File: config.mk
export PLATFORM = asap7
export DESIGN_NAME = vga_timing_gen
export DESIGN_NICKNAME = d
export VERILOG_FILES = /design/src/rtl/vga_timing_gen.sv
export SDC_FILE = /design/constraint.sdc
export NUM_CORES = 1
export LEC_CHECK = 0
export ABC_CLOCK_PERIOD_IN_PS = 570
export BUFFER_PORTS_ARGS = -buffer_cell BUFx2_ASAP7_75t_R
export CAP_MARGIN = 10
export CORE_AREA = 0.8 0.8 7.4 7.6
export CORNER = TC
export DETAILED_ROUTE_END_ITERATION = 12
export DIE_AREA = 0 0 8.2 8.4
export GPL_TIMING_DRIVEN = 0
export PLACE_DENSITY_LB_ADDON = 0.08
export SLEW_MARGIN = 25
export SYNTH_ARGS = -nofsm -noshare
export SYNTH_HDL_FRONTEND = slang
export SYNTH_SLANG_ARGS = --single-unit
export TNS_END_PERCENT = 30
File: constraint.sdc
# times in ps, capacitances in fF
create_clock -name clk -period 570 [get_ports clk]
set_input_delay 28.5 -clock clk [delete_from_list [all_inputs] [get_ports clk]]
set_output_delay 28.5 -clock clk [all_outputs]
set_load 5 [all_outputs]
File: src/rtl/vga_timing_gen.sv
// VGA raster timing from a master clock plus pixel-rate enable: sync, active, x/y, frame_start.
// Optional vblank interrupt (irq_n / irq_ack) is built only when VBLANK_IRQ_EN is defined.
module vga_timing_gen #(
    parameter int PCLK_DIV  = 2,
    parameter int H_VISIBLE = 640,
    parameter int H_FP      = 16,
    parameter int H_SYNC    = 96,
    parameter int H_BP      = 48,
    parameter int V_VISIBLE = 480,
    parameter int V_FP      = 10,
    parameter int V_SYNC    = 2,
    parameter int V_BP      = 33,
    parameter int SYNC_POL  = 0,
    parameter int CNT_W     = 10
) (
    input  logic             clk,
    input  logic             clr_n,
    output logic             pix_en,
    output logic             hsync,
    output logic             vsync,
    output logic             active,
    output logic [CNT_W-1:0] x,
    output logic [CNT_W-1:0] y,
    output logic             frame_start
`ifdef VBLANK_IRQ_EN
    ,
    output logic             irq_n,
    input  logic             irq_ack
`endif
);

    localparam int H_TOTAL = H_VISIBLE + H_FP + H_SYNC + H_BP;
    localparam int V_TOTAL = V_VISIBLE + V_FP + V_SYNC + V_BP;
    localparam int DIV_W   = (PCLK_DIV > 1) ? $clog2(PCLK_DIV) : 1;

    localparam logic [DIV_W-1:0] DIV_LAST = DIV_W'(PCLK_DIV - 1);
    localparam logic [CNT_W-1:0] X_LAST   = CNT_W'(H_TOTAL - 1);
    localparam logic [CNT_W-1:0] Y_LAST   = CNT_W'(V_TOTAL - 1);
    localparam logic [CNT_W-1:0] X_VIS    = CNT_W'(H_VISIBLE);
    localparam logic [CNT_W-1:0] Y_VIS    = CNT_W'(V_VISIBLE);
    localparam logic [CNT_W-1:0] HS_LO    = CNT_W'(H_VISIBLE + H_FP);
    localparam logic [CNT_W-1:0] HS_HI    = CNT_W'(H_VISIBLE + H_FP + H_SYNC - 1);
    localparam logic [CNT_W-1:0] VS_LO    = CNT_W'(V_VISIBLE + V_FP);
    localparam logic [CNT_W-1:0] VS_HI    = CNT_W'(V_VISIBLE + V_FP + V_SYNC - 1);
    localparam logic             SYNC_ON  = (SYNC_POL != 0);
    localparam logic             SYNC_OFF = ~SYNC_ON;

    logic [DIV_W-1:0] div;
    logic [CNT_W-1:0] x_nxt;
    logic [CNT_W-1:0] y_nxt;
    logic             x_wrap;

    // Inclusive window test; inclusive upper bound avoids wrap when a window ends at 2**CNT_W.
    function automatic logic in_win(input logic [CNT_W-1:0] v,
                                    input logic [CNT_W-1:0] lo,
                                    input logic [CNT_W-1:0] hi);
        return (v >= lo) && (v <= hi);
    endfunction

    assign pix_en = (div == DIV_LAST);

    always_ff @(posedge clk or negedge clr_n) begin
        if (!clr_n)
            div <= '0;
        else if (pix_en)
            div <= '0;
        else
            div <= div + DIV_W'(1);
    end

    always_comb begin
        x_wrap = (x == X_LAST);
        x_nxt  = x_wrap ? '0 : x + CNT_W'(1);
        y_nxt  = y;
        if (x_wrap)
            y_nxt = (y == Y_LAST) ? '0 : y + CNT_W'(1);
    end

    // Sync/active are derived from the next counts so they change on the same edge as x/y.
    always_ff @(posedge clk or negedge clr_n) begin
        if (!clr_n) begin
            x           <= X_LAST;
            y           <= Y_LAST;
            hsync       <= SYNC_OFF;
            vsync       <= SYNC_OFF;
            active      <= 1'b0;
            frame_start <= 1'b0;
        end else begin
            frame_start <= pix_en && (x_nxt == '0) && (y_nxt == '0);
            if (pix_en) begin
                x      <= x_nxt;
                y      <= y_nxt;
                hsync  <= in_win(x_nxt, HS_LO, HS_HI) ? SYNC_ON : SYNC_OFF;
                vsync  <= in_win(y_nxt, VS_LO, VS_HI) ? SYNC_ON : SYNC_OFF;
                active <= (x_nxt < X_VIS) && (y_nxt < Y_VIS);
            end
        end
    end

`ifdef VBLANK_IRQ_EN
    logic irq_set;

    assign irq_set = pix_en && (x_nxt == '0) && (y_nxt == Y_VIS);

    // A set on the same edge as an acknowledge takes priority.
    always_ff @(posedge clk or negedge clr_n) begin
        if (!clr_n)
            irq_n <= 1'b1;
        else if (irq_set)
            irq_n <= 1'b0;
        else if (irq_ack)
            irq_n <= 1'b1;
    end
`endif

endmodule

==> out/summary.txt <==
total number of vias: 1866
Yosys warnings: 1
Max Fanout on Critical Path: 10
status: completed
GR Util All Layers: 9.024%
routed wire length: 472 um
Final HPWL DP: 352.1 um
1st-pass router iterations: 2
fin crit share: 67.09%
RSZ-0062 raised after global routing: no
post-route insts no fill: 285
Finished Core Util: 65.54%
Avg WL per Cell: 1.656 um
layout cell share with drive strength beyond 1: 30.21%
Final Setup Violations: 0
largest net degree at the start of global routing: 26
H-Tree Depth: 1
max-cap viol count: 0
critical path type: reg -> reg
Placer Congestion: 0.5036
I/O pins: 27
core footprint: 44.47 um2
fin crit period: 382.4 ps
synth cell count leaders: INVx1 (26), DFFASRHQNx1 (25), AO21x1 (16)
FP Rows: 25
Die X: 8.200 um
worst-skew pair later-pin latency: 51 ps
Hold Path Class: in -> async
Die Ht: 8.400 um
Residual DRC: 0
leakage power: 26.17 nW
Port Buf Inserts: 26
Vias/cell: 6.547
Crit path required time: 604 ps
DP Cell Count: 280
Slew @ Worst Pin: 129.9 ps
iteration-0 DRC count of the detailed router: 33
critical path startpoint: x[4]
Max transition margin: 59.39%
top cells by area, synth: DFFASRHQNx1 (39%), XNOR2x2 (7.3%), AO21x1 (5.8%)
Final #Nets: 238
CTS tree: built
count leader, synth: INVx1
initial core utilization: 54.53%
sequential element share of the synthesized area: 39.09%
Yosys top cell by area: DFFASRHQNx1
ANT cells: 0
CTS root buf: BUFx2
sum of negative setup slack: 0 ps
global route total overflow: 0
CTS Sinks: 25
mapped cell area: 24.25 um2
FFs w/ async S/R, synth: 100.0%
Yosys reg bits: 25
die footprint: 68.88 um2
Max Clock Skew: 5.210 ps
post-synth top area share: 39.09%
pwr/cell area: 2156 nW/um2
Slew Limit Fails: 0
first-pass GRT wire length: 792 um
final hold viol count: 0
finished layout cell area: 29.15 um2
VDD IR max: 0.8587 mV
Routed Antenna Nets: 0
CP Capture Type: flip-flop
Cell variety after synth: 29
Cell Area, Placed: 28.65 um2
fmax: 2.615 GHz
Setup crit start kind: flip-flop
CTS Buf Count: 3
Max clock buf depth: 2
vias in the first global route: 1712
Worst EP arrival: 416 ps
cell count after synthesis: 180
RR Startpoint: x[4]
Area Growth Syn to Fin: 20.20%
Setup Fix Bufs, Post-CTS: 0
Syn Area/Cell: 0.1347 um2
Synth Flop Type: DFFASRHQNx1
FF-to-FF setup slack: 188 ps
clock-pin slew on the worst setup and hold paths: 44 ps
==> metrics by stage <==
step / setup WS, ps / power, mW / hold slack, ps
after detailed placement: 196.4 / 0.03517 / 46.93
after global placement: 198.8 / 0.03516 / 45.54
after global routing: 177.4 / 0.06554 / 6.316
final: 187.6 / 0.06284 / 6.035
after CTS: 190.0 / 0.06400 / 6.014
after floorplan: 214.1 / 0.03390 / 1.832
==> critical path, cell delays in order, from the launching register on <==
cell	delay (ps)
DFFASRHQNx1	68
BUFx6f	25
OR5x1	50
BUFx6f	24
OR3x1	41
BUFx3	35
NAND2x1	19
AO21x1	23
AND5x1	43
AND4x1	32
==> per-layer routing <==
metal	vias to the layer above	GRT usage (%)	wire, um	part of all wire (%)
M7	-	0	0	0
M1	699	-	-	-
M5	0	2.635	15	3.2
M4	19	1.924	38	8.1
M3	113	18.90	243	51
M2	1035	20.33	176	37
M6	0	0	0	0
==> power breakdown <==
group / switching [mW] / internal [mW]
clock: 0.0160 / 0.0128
sequential: 0 / 0.0316
combinational: 0.00222 / 0.000185
==> worst paths after layout <==
check | endpoint | cells past startpoint
min reg2reg | pix_en | 0
min in group clk | pix_en | 0
max reg2reg | frame_start | 9
max | frame_start | 9
min | y[6] | 2
max in group asynchronous | x[3] | 2
==> flip-flops by register name (all words and copies together), names as in the netlist <==
register	count
x	10
y	10
active	1
frame_start	1
pix_en	1
hsync	1
vsync	1
==> placed cells by master, fill, tap and decap left out, drive strengths merged <==
master and instances:
AND2 3, AND3 6, AND4 3, AND5 3
AO21 16, AO32 1, AOI21 4, AOI22 1
BUF 43, DFFASRHQN 25, INV 26, NAND2 7
NAND3 3, NOR2 8, NOR3 2, OA21 5
OA211 1, OA31 1, OAI21 6, OR2 6
OR3 11, OR4 9, OR5 7, TIEHI 25
XNOR2 12, XOR2 1
==> timing repair <==
item | 4_1_cts | 5_1_grt
hold buffers | 1 | 0
resized for setup | 0 | 0
setup endpoints to repair | 0 | 0
endpoints found under the hold margin | 13 | 0
==> cell families (layout without fill, tap and decap cells) <==
kind of cell	count (synthesis)	count (layout)	share of synthesized area, %
AOI/OAI and AO/OA	35	35	15.15
xor gates and xnor gates	13	13	8.659
buffers and inverters	38	69	8.960
DFF	25	25	39.09
other	1	25	0.1804
and+or+nand+nor	68	68	27.96
==> cell type report <==
type                       instances  area, um2
sequential                        25      9.477
clock buffer                       4     0.4228
inverter                          26      1.137
tap                               50      1.458
timing repair buffer              27      1.968
fill                             249      15.32
multi-input combinational        116      12.55
buffer                            12      1.035
tie                               25      1.094
(Power assumes the default switching activity.)
